<file path="src/rtl/bcd_subtractor_serial.sv">
// Digit-serial BCD subtractor: A - B - BIN over DIGITS packed BCD digits, one
// digit per clock, least significant digit first, with a start/done handshake.
module bcd_subtractor_serial #(
  parameter int DIGITS = 3
) (
  input  logic                clk,
  input  logic                rst,
  input  logic                start,
  input  logic [4*DIGITS-1:0] a,
  input  logic [4*DIGITS-1:0] b,
  input  logic                bin,
  output logic [4*DIGITS-1:0] d,
  output logic                bout,
  output logic                invalid,
  output logic                busy,
  output logic                done
);

  localparam int W  = 4 * DIGITS;
  localparam int CW = (DIGITS > 1) ? $clog2(DIGITS) : 1;
  localparam logic [CW-1:0] LAST = CW'(DIGITS - 1);

  // Handshake: start is taken only while busy is low. busy stays high from the
  // start edge through the final digit edge, and done pulses for one cycle
  // exactly when d/bout/invalid have just been updated.
  typedef enum logic {IDLE, RUN} state_t;

  state_t        state_q, state_d;
  logic [W-1:0]  a_q, a_d, b_q, b_d, res_q, res_d, d_q, d_d;
  logic [CW-1:0] cnt_q, cnt_d;
  logic          borrow_q, borrow_d, inv_q, inv_d;
  logic          bout_q, bout_d, invalid_q, invalid_d;
  logic          busy_q, busy_d, done_q, done_d;

  logic [3:0]    a_k, b_k, digit;
  logic [4:0]    t;
  logic [W-1:0]  digit_ext;

  // Operands shift right each RUN cycle, so the active digit is always at [3:0]
  // and the result fills in from the top.
  always_comb begin
    a_k       = a_q[3:0];
    b_k       = b_q[3:0];
    t         = {1'b0, a_k} - {1'b0, b_k} - {4'b0000, borrow_q};
    digit     = t[4] ? (t[3:0] + 4'd10) : t[3:0];
    digit_ext = W'(digit);
  end

  always_comb begin
    state_d   = state_q;
    a_d       = a_q;
    b_d       = b_q;
    res_d     = res_q;
    d_d       = d_q;
    cnt_d     = cnt_q;
    borrow_d  = borrow_q;
    inv_d     = inv_q;
    bout_d    = bout_q;
    invalid_d = invalid_q;
    busy_d    = busy_q;
    done_d    = 1'b0;
    case (state_q)
      IDLE: begin
        if (start) begin
          state_d  = RUN;
          a_d      = a;
          b_d      = b;
          borrow_d = bin;
          cnt_d    = '0;
          inv_d    = 1'b0;
          busy_d   = 1'b1;
        end
      end
      RUN: begin
        a_d      = a_q >> 4;
        b_d      = b_q >> 4;
        res_d    = (res_q >> 4) | (digit_ext << (W - 4));
        borrow_d = t[4];
        inv_d    = inv_q | (a_k > 4'd9) | (b_k > 4'd9);
        cnt_d    = cnt_q + 1'b1;
        if (cnt_q == LAST) begin
          state_d   = IDLE;
          d_d       = res_d;
          bout_d    = t[4];
          invalid_d = inv_d;
          busy_d    = 1'b0;
          done_d    = 1'b1;
          cnt_d     = '0;
        end
      end
      default: state_d = IDLE;
    endcase
  end

  always_ff @(posedge clk or posedge rst) begin
    if (rst) begin
      state_q   <= IDLE;
      a_q       <= '0;
      b_q       <= '0;
      res_q     <= '0;
      d_q       <= '0;
      cnt_q     <= '0;
      borrow_q  <= 1'b0;
      inv_q     <= 1'b0;
      bout_q    <= 1'b0;
      invalid_q <= 1'b0;
      busy_q    <= 1'b0;
      done_q    <= 1'b0;
    end else begin
      state_q   <= state_d;
      a_q       <= a_d;
      b_q       <= b_d;
      res_q     <= res_d;
      d_q       <= d_d;
      cnt_q     <= cnt_d;
      borrow_q  <= borrow_d;
      inv_q     <= inv_d;
      bout_q    <= bout_d;
      invalid_q <= invalid_d;
      busy_q    <= busy_d;
      done_q    <= done_d;
    end
  end

  assign d       = d_q;
  assign bout    = bout_q;
  assign invalid = invalid_q;
  assign busy    = busy_q;
  assign done    = done_q;

endmodule

</file>
<file path="config.mk">
export PLATFORM = ihp-sg13g2
export DESIGN_NAME = bcd_subtractor_serial
export DESIGN_NICKNAME = d
export VERILOG_FILES = /design/src/rtl/bcd_subtractor_serial.sv
export SDC_FILE = /design/constraint.sdc
export NUM_CORES = 1
export LEC_CHECK = 0
export ABC_AREA = 0
export BUFFER_PORTS_ARGS = -buffer_cell sg13g2_buf_1
export CORE_MARGIN = 18
export CORE_UTILIZATION = 35
export CTS_CLUSTER_SIZE = 5
export DETAILED_ROUTE_END_ITERATION = 8
export SKIP_CTS_REPAIR_TIMING = 1
export SLEW_MARGIN = 20
export SYNTH_ARGS = -nofsm -noshare
export SYNTH_HDL_FRONTEND = slang
export SYNTH_SLANG_ARGS = --single-unit
</file>
<file path="constraint.sdc">
create_clock -name clk -period 2 [get_ports clk]
set_clock_uncertainty 0.1 [all_clocks]
set_input_delay 0.1 -clock clk [delete_from_list [all_inputs] [get_ports clk]]
set_output_delay 0.1 -clock clk [all_outputs]
set_load 0.1 [all_outputs]
</file>
==> metrics.txt, run 1 <==
final hold slack=-3.96 ps; Final Max Slew Viols=0; Worst EP required=2010 ps; root buffer cell=buf_4; Die Y=153 um; most frequent cells in the layout=buf_1, dfrbpq_1, nand2_1; vias in the first global route=2217; final WL=8460 um; crit share post-route=72.7%; Residual DRC=0; DR pass1 iterations=4; worst-path maximum fanout=8; largest net degree at the start of global routing=9; Layout area overhead=18.1%; Peak VDD IR=9.41 mV; max_cap viols=0; RSZ-0062 raised after global routing=no; total gr overflow=0; fmax=0.687 GHz; Hold WC Path Type=input pin to register; Routed Antenna Nets=0; via count=2175; max-fanout violation count=0; Hold Fails Final Rpt=1; syn avg cell area=17.3 sq um; fraction of layout cells with a size suffix above 1=4.35%; Clk Latency, worst-skew pair=230 ps; TAP cells=0; PortBufs=43; register bit total from synthesis=53; most common cell after layout, fill and taps aside=buf_1; YS warnings=1; fillcell total=811; core area=13200 sq um; Seq/Total Area, Yosys=53.9%; # rows=30; Final setup viols=0; GP Congestion=0.491; Comb power frac=41.0%; synthesized instance count=278; Psw=1550 uW; Worst slew margin=82.9%; r2r setup slk=550 ps; Die ar.=23500 sq um; initial antenna violation count=0; # IOs=44; min cycle time layout=1450 ps; Via density=5.91; Max H-tree Level=3; Die Wd=153 um; failing checks=hold timing; first-pass GRT wire length=13600 um; clk sink count=53; CTS tree=done; Util after Layout=43.0%; dpl hpwl=6470 um; Power Dens Cells=771 nW/um^2; Power Internal=2830 uW; Layout Nets=395; Routed WL per cell=23.0 um; Initial Utilization=36.4%; sequential share of power=49.9%; Syn Nets=306; switching part of the total power=35.5%; Static Leak=0.500 uW; Final TNS setup=0 ps; area taken by multi-input logic gates=2020 sq um; # diodes=0; Mapped Area=4810 sq um; clock share of power=9.1%; CTS Buffer Depth=2; clock slew at reported path FFs=50 ps; DRT iter0 DRCs=101; Slew @ Worst Pin=428 ps; Yosys cell types=31; Reg area=2600 sq um; nature of the critical path endpoint=register; status=finished, violations left; worst setup path category=register to register; GRT Util Overall=5.03%; CTS Buf Count=9; Arr. time, crit path=1470 ps; Setup crit start kind=register
## final cells by class
class | instances | area share, %
Sequential cell | 53 | 45.7
Clock inverter | 3 | 0.287
Inverter | 10 | 0.990
Multi-Input combinational cell | 198 | 35.5
Timing Repair Buffer | 95 | 15.2
Clock buffer | 9 | 2.30
## cells in the mapped netlist, drive strengths merged
cell type	number	area [sq um]
dfrbpq	53	2600
nand2	41	298
o21ai	33	299
a21oi	28	259
mux2	23	417
buf	17	142
nor2b	14	131
nand2b	12	114
nor2	12	90.7
inv	10	56.2
nand3	6	54.4
a21o	5	65.3
a221oi	4	58.1
a22oi	4	43.4
xnor2	4	58.1
and2	2	18.1
nand3b	2	25.4
nand4	2	21.8
or2	2	18.1
and3	1	12.7
nor3	1	9.07
nor4	1	10.9
xor2	1	14.5
## path summary, 6_finish.rpt
path,startpoint,end,cells after the start
max in group asynchronous,rst,b_q[10]$_DFFE_PP0P_,4
max,a_q[1]$_DFFE_PP0P_,res_q[11]$_DFFE_PP0P_,8
min reg2reg,b_q[4]$_DFFE_PP0P_,b_q[0]$_DFFE_PP0P_,2
min in group asynchronous,rst,d[5]$_DFFE_PP0P_,2
max reg2reg,a_q[1]$_DFFE_PP0P_,res_q[11]$_DFFE_PP0P_,8
min,a[5],a_q[5]$_DFFE_PP0P_,3
## state kept, by name (all words and copies together), names as in the netlist
signal    cells
d            12
a_q          12
b_q          12
cnt_q         2
state_q       1
invalid       1
res_q         8
done          1
bout          1
busy          1
inv_q         1
borrow_q      1
## per-layer routing
metal	part of all wire [%]	GRT usage [%]	wire length (um)	vias to the layer above
Metal3	41	7.25	3440	24
Metal2	58	13.7	4880	979
Metal4	1.7	0	141	0
Metal5	0	0	0	-
Metal1	-	-	-	1172
## through the flow
stage | total power, uW | cells | setup slack, ps | area, sq um
final | 4380 | 368 | 545 | 5680
after global routing | 4640 | 368 | 453 | 5680
after CTS | 4390 | 349 | 562 | 5370
after detailed placement | 3990 | 337 | 573 | 5230
after global placement | 3970 | 337 | 615 | 5230
after floorplan | 3650 | 278 | 664 | 4810
## power by group through the flow
stage               logic [uW]  registers, uW  clock network [uW]
finish                    1800           2190                 397
global route              1960           2230                 449
detailed placement        1780           2210                   0
CTS                       1780           2190                 409
floorplan                  971           2680                   0
global placement          1770           2210                   0
## critical path, stage by stage, from the launching register on
cell	delay, ps
dfrbpq_1	210
buf_1	150
nor2b_1	60
a22oi_1	190
a21o_1	160
nand4_1	120
a221oi_1	160
a21oi_1	70
mux2_1	120
## kinds of logic after synthesis
family                 count (synthesis)  share of synthesized area [%]
AO/OA/AOI/OAI                         74                           15.1
XOR/XNOR                               5                           1.51
buffers and inverters                 27                           4.11
flip-flops                            53                           53.9
multiplexers                          23                           8.67
AND/OR/NAND/NOR                       96                           16.7
Power figures use the tool's default switching activity.
==> run 2, diff against run 1 <==
ABC_AREA = 1   (was 0)
clock period = 1.2 ns   (was 2 ns; I/O delays follow)
==> metrics.txt, run 2 <==
DRT iter0 DRCs=86 (-15%); initial antenna violation count=0 (unchanged); failing checks=setup timing; core area=12200 sq um (-8.1%); most frequent cells after synthesis=nand2_1, dfrbpq_1, inv_1, nand3_1, o21ai_1; count leader, synth=nand2_1; family with the most delay on the worst path=simple AND/OR/NAND/NOR gates; DR pass1 iterations=4 (unchanged); worst-path maximum fanout=3 (-5); Metal4 wire len=42 um (-70%); Residual DRC=0 (unchanged); critical path cell sequence=nand2_2 -> a21oi_2 -> nand2_2 -> a21oi_2 -> xor2_1 -> inv_1 -> nand2_2 -> nand2_1 -> nand2_2 -> nand3_1 -> nand2_1; Die Wd=148 um (-3.7%); WP buf/inv=1 (unchanged); xor-xnor portion of the synthesized cell area=2.33% (+0.82 points); crit share post-route=103% (+30 points); Power Dens Cells=1340 nW/um^2 (+74%); Peak VDD IR=14.2 mV (+51%); Setup crit start kind=register; area leader, netlist=dfrbpq_1; PortBufs=43 (unchanged); fmax=0.808 GHz (+18%); TAP cells=0 (unchanged); fillcell total=754 (-7.0%); Die Y=148 um (-3.7%); # diodes=0 (unchanged); Metal3 wire len=3160 um (-8.2%); syn avg cell area=16.8 sq um (-2.9%); clock slew at reported path FFs=50 ps (about the same); fraction of layout cells with a size suffix above 1=9.59% (+5.2 points); Worst slew margin=83.0% (+0.10 points); Mapped Area=4360 sq um (-9.5%); PnR worst setup slack=-37.9 ps (-583 ps); nature of the critical path endpoint=register; GRT Util Overall=4.80% (-0.23 points); status=finished, violations left; max-fanout violation count=0 (unchanged); Routed WL per cell=20.8 um (-9.3%); first-pass GRT wire length=11600 um (-15%); Max H-tree Level=3 (unchanged); Clk Latency, worst-skew pair=230 ps (about the same); register bit total from synthesis=53 (unchanged); compound-gate portion of the synthesized area=6.29% (-8.8 points); # IOs=44 (unchanged); clk sink count=53 (unchanged); Final setup viols=4 (+4); Slew @ Worst Pin=426 ps (-2.58 ps); dpl hpwl=5770 um (-11%); Yosys cell types=21 (-32%); final WL=7610 um (-10%); Seq/Total Area, Yosys=59.6% (+5.7 points); Metal3 Use GR=7.54% (+0.29 points); max_cap viols=0 (unchanged); Slowest-stage cell, CP=dfrbpq_2; Metal2 GRT Util=12.2% (-1.5 points); Syn Nets=287 (-6.2%); Metal4 usage=0% (unchanged); via count=1886 (-13%); Final Max Slew Viols=0 (unchanged); top cells by area, synth=dfrbpq_1, nand2_1, nand3_1, o21ai_1, inv_1; worst setup path category=register to register; Layout Nets=392 (-0.76%); Hold Fails Final Rpt=0 (-1); synthesized instance count=259 (-6.8%); min cycle time layout=1240 ps (-217 ps); final hold slack=83.6 ps (+87.6 ps); post-synthesis simple-gate area fraction=24.0% (+7.3 points); most common cell after layout, fill and taps aside=nand2_1; Hold WC Path Type=input pin to asynchronous set/reset pin; Layout area overhead=24.7%; CTS Buf Count=9 (unchanged); total gr overflow=0 (unchanged); Routed Antenna Nets=0 (unchanged); mux contribution to synthesized area=2.50% (-6.2 points); wl on Metal2=4410 um (-9.6%); vias in the first global route=1924 (-13%); CTS tree=done; largest net degree at the start of global routing=9 (unchanged); Final TNS setup=-97.4 ps (-97.4 ps); Critical Path Most Common Cell=nand2_2; # rows=29 (-3.3%); GP Congestion=0.497 (+1.1%); Static Leak=0.446 uW (-11%); most frequent cells in the layout=nand2_1, buf_1, dfrbpq_1; largest family of logic cells by synthesized area=simple AND/OR/NAND/NOR gates; Die ar.=21800 sq um (-7.3%); gr busiest metal=Metal2; post-synth top area share=59.6% (+5.7 points); Worst EP required=1220 ps (-790 ps); Initial Utilization=35.8% (-0.55 points); CP max stage delay=210 ps (about the same); RSZ-0062 raised after global routing=yes; CTS Buffer Depth=2 (unchanged); root buffer cell=buf_4; YS warnings=1 (unchanged); Arr. time, crit path=1250 ps (-220 ps); ys flop type=dfrbpq_1; Via density=5.17 (-13%)
## run 2: changes by cell type in the layout (fill, tap and decap cells not counted), moves of 4 or more
| cell | change |
|---|---|
| a21o_1 | -4 |
| a21oi_1 | -17 |
| a221oi_1 | -4 |
| a22oi_1 | -4 |
| buf_1 | -4 |
| dlygate4sd3_1 | +7 |
| inv_1 | +14 |
| mux2_1 | -17 |
| nand2_1 | +37 |
| nand2_2 | +9 |
| nand2b_1 | -9 |
| nand3_1 | +18 |
| nor2b_1 | -11 |
| o21ai_1 | -16 |
## run 2: final timing paths
path                                startpoint                     to  cells past startpoint  slack (ps)
max reg2reg                 b_q[0]$_DFFE_PP0P_  res_q[11]$_DFFE_PP0P_                     11         -40
max                         b_q[0]$_DFFE_PP0P_  res_q[11]$_DFFE_PP0P_                     11         -40
min                                        rst     a_q[5]$_DFFE_PP0P_                      3          80
max in group asynchronous                  rst    a_q[10]$_DFFE_PP0P_                      4         690
min reg2reg                b_q[10]$_DFFE_PP0P_    b_q[10]$_DFFE_PP0P_                      2         190
min in group clk           b_q[10]$_DFFE_PP0P_    b_q[10]$_DFFE_PP0P_                      2         190
## run 2: per-layer routing
layer | part of all wire, % | vias up
Metal5 | 0 | -
Metal1 | - | 1073
Metal4 | 0.55 | 0
Metal3 | 41 | 16
Metal2 | 58 | 797
## run 2: logic make-up after synthesis
family	count (synthesis)
XOR/XNOR	7
buffers and inverters	34
flip-flops	53
AO/OA/AOI/OAI	29
AND/OR/NAND/NOR	130
multiplexers	6
## run 2: layout make-up
cell class / instances / area, sq um / share of cell area [%]
Clock buffer: 9 / 131 / 2.40
Multi-Input combinational cell: 172 / 1540 / 28.3
Timing Repair Buffer: 103 / 1010 / 18.6
Inverter: 25 / 140 / 2.57
Clock inverter: 3 / 16.3 / 0.301
Sequential cell: 53 / 2600 / 47.8
## run 2: report_power, final
part           internal (uW)  switching, uW  total [uW]
registers               3390            240        3630
logic                    929           2060        2990
clock network            284            370         655
## run 2: worst min-delay path: stages
cell and delay (ps):
buf_1 60, inv_2 50, buf_4 130
## run 2: per-stage QoR
stage	utilization, %	instance area [sq um]	total power, uW	setup WS, ps	std cells
floorplan	-	4360	5950	81.0	259
global placement	39.7	4830	6470	24.4	324
detailed placement	39.7	4830	6540	-34.5	324
CTS	40.9	4980	7200	-47.8	336
global route	44.7	5430	7720	-119	365
finish	44.7	5430	7280	-37.9	365
==> run 3, diff against run 2 <==
clock period = 1.27 ns   (was 1.2 ns; I/O delays follow)
==> metrics.txt, run 3 (same netlist as run 2, synthesis figures left out) <==
largest net degree at the start of global routing=9 (unchanged); Design Area, Final=5410 sq um (-0.53%); max_cap viols=0 (unchanged); Arr. time, crit path=1220 ps (-30 ps); critical path cell sequence=nand2_2 -> a21oi_2 -> nand2_2 -> a21oi_2 -> xor2_1 -> buf_2 -> nand2_2 -> nand3_1 -> nand2_1 -> nand2_1 -> nand2_1; Worst slew margin=83.0% (about the same); Worst EP required=1290 ps (+70 ps); worst-path maximum fanout=3 (unchanged); RSZ-0062 raised after global routing=yes; GRT Util Overall=4.75% (-0.046 points); Via density=5.20 (+0.73%); Hold WC Path Type=register to register; initial antenna violation count=0 (unchanged); Layout Nets=388 (-1.0%); Util after Layout=44.5% (-0.24 points); Layout area overhead=24.1%; final WL=7290 um (-4.2%); Die Wd=148 um (unchanged); worst setup path start=b_q[0]$_DFFE_PP0P_; crit share post-route=95.0% (-8.2 points); Die ar.=21800 sq um (unchanged); vias in the first global route=1921 (-0.16%); Max H-tree Level=3 (unchanged); PortBufs=43 (unchanged); first-pass GRT wire length=11600 um (+0.56%); Clk Latency, worst-skew pair=230 ps (about the same); Hold Fails Final Rpt=0 (unchanged); DP Cell Count=319 (-1.5%); CP max stage delay=200 ps (about the same); CTS Buf Count=9 (unchanged); most frequent cells in the layout=nand2_1, buf_1, dfrbpq_1; Slowest-stage cell, CP=dfrbpq_2; Initial Utilization=35.8% (unchanged); CTS Buffer Depth=2 (unchanged); # diodes=0 (unchanged); r2r setup slk=60 ps (+100 ps); r2r endpoint=d[10]$_DFFE_PP0P_; dpl hpwl=5450 um (-5.5%); Final setup viols=0 (-4); fmax=0.829 GHz (+2.6%); core area=12200 sq um (unchanged); Die Y=148 um (unchanged); Non-Filler Instances=361 (-1.1%); Residual DRC=0 (unchanged); worst-case reg-to-reg path depth=11 (unchanged); Routed WL per cell=20.2 um (-3.1%); area post-placement=4780 sq um (-1.1%); TAP cells=0 (unchanged); Critical Path End=d[10]$_DFFE_PP0P_; total gr overflow=0 (unchanged); DRT iter0 DRCs=78 (-9.3%); Peak VDD IR=14.3 mV (+0.99%); clock slew at reported path FFs=50 ps (about the same); Static Leak=0.448 uW (+0.35%); nature of the critical path endpoint=register; fraction of layout cells with a size suffix above 1=10.5% (+0.94 points); DR pass1 iterations=4 (unchanged); Setup crit start kind=register; Slew @ Worst Pin=425 ps (-0.516 ps); root buffer cell=buf_4; via count=1879 (-0.37%); Final TNS setup=0 ps (+97.4 ps); # rows=29 (unchanged); GP Congestion=0.501 (+0.95%); CTS tree=done; Power Dens Cells=1260 nW/um^2 (-5.8%); max-fanout violation count=0 (unchanged); most common cell after layout, fill and taps aside=nand2_1; # IOs=44 (unchanged); status=completed; min cycle time layout=1210 ps (-31.3 ps); Reg-to-Reg Start=b_q[0]$_DFFE_PP0P_; Final Max Slew Viols=0 (unchanged); worst setup path category=register to register; clk sink count=53 (unchanged); overall power=6820 uW (-6.3%); Routed Antenna Nets=0 (unchanged)
[run 3: changes by cell type in the layout (fill, tap and decap cells not counted), sizes merged]
cell         before  now
dlygate4sd3      26   27
buf              86   81
[run 3: stage by stage]
stage | setup WS, ps | hold WS [ps]
floorplan | 151 | 73.8
global placement | 79.1 | 133
detailed placement | 36.2 | 136
CTS | 22.5 | -113
global route | -36.0 | 215
finish | 63.4 | 193
[run 3: where the power goes]
part | internal (uW) | switching (uW)
Clock | 268 | 347
Sequential | 3210 | 234
Combinational | 865 | 1890
Total | 4340 | 2470
[run 3: final cells by class]
class	count	area, sq um
Inverter	25	140
Sequential cell	53	2600
Clock buffer	9	131
Multi-Input combinational cell	172	1540
Fill cell	752	6750
Timing Repair Buffer	99	976
Clock inverter	3	16.3
[run 3: metal layers]
layer / track usage [%] / up-vias / wire [um]
Metal3: 7.43 / 23 / 3050
Metal5: 0 / - / 0
Metal2: 12.1 / 788 / 4170
Metal4: 0 / 0 / 78
Metal1: - / 1068 / -
[run 3: worst min-delay path by stage]
stage	start	endpoint	cells past startpoint
after floorplan	a[10]	a_q[10]$_DFFE_PP0P_	2
after global placement	a[11]	a_q[11]$_DFFE_PP0P_	3
after detailed placement	b[11]	b_q[11]$_DFFE_PP0P_	3
after CTS	b[11]	b_q[11]$_DFFE_PP0P_	3
after global routing	b_q[10]$_DFFE_PP0P_	b_q[10]$_DFFE_PP0P_	2
final	d[9]$_DFFE_PP0P_	d[9]$_DFFE_PP0P_	2
[run 3: worst max-delay path: cells and delay by family, from the launching register on]
kind                      cells  cell delay [ps]
and+or+nand+nor               7              380
AOI/OAI and AO/OA             2              180
DFF                           1              200
xor gates and xnor gates      1              140
buffers and inverters         1              100
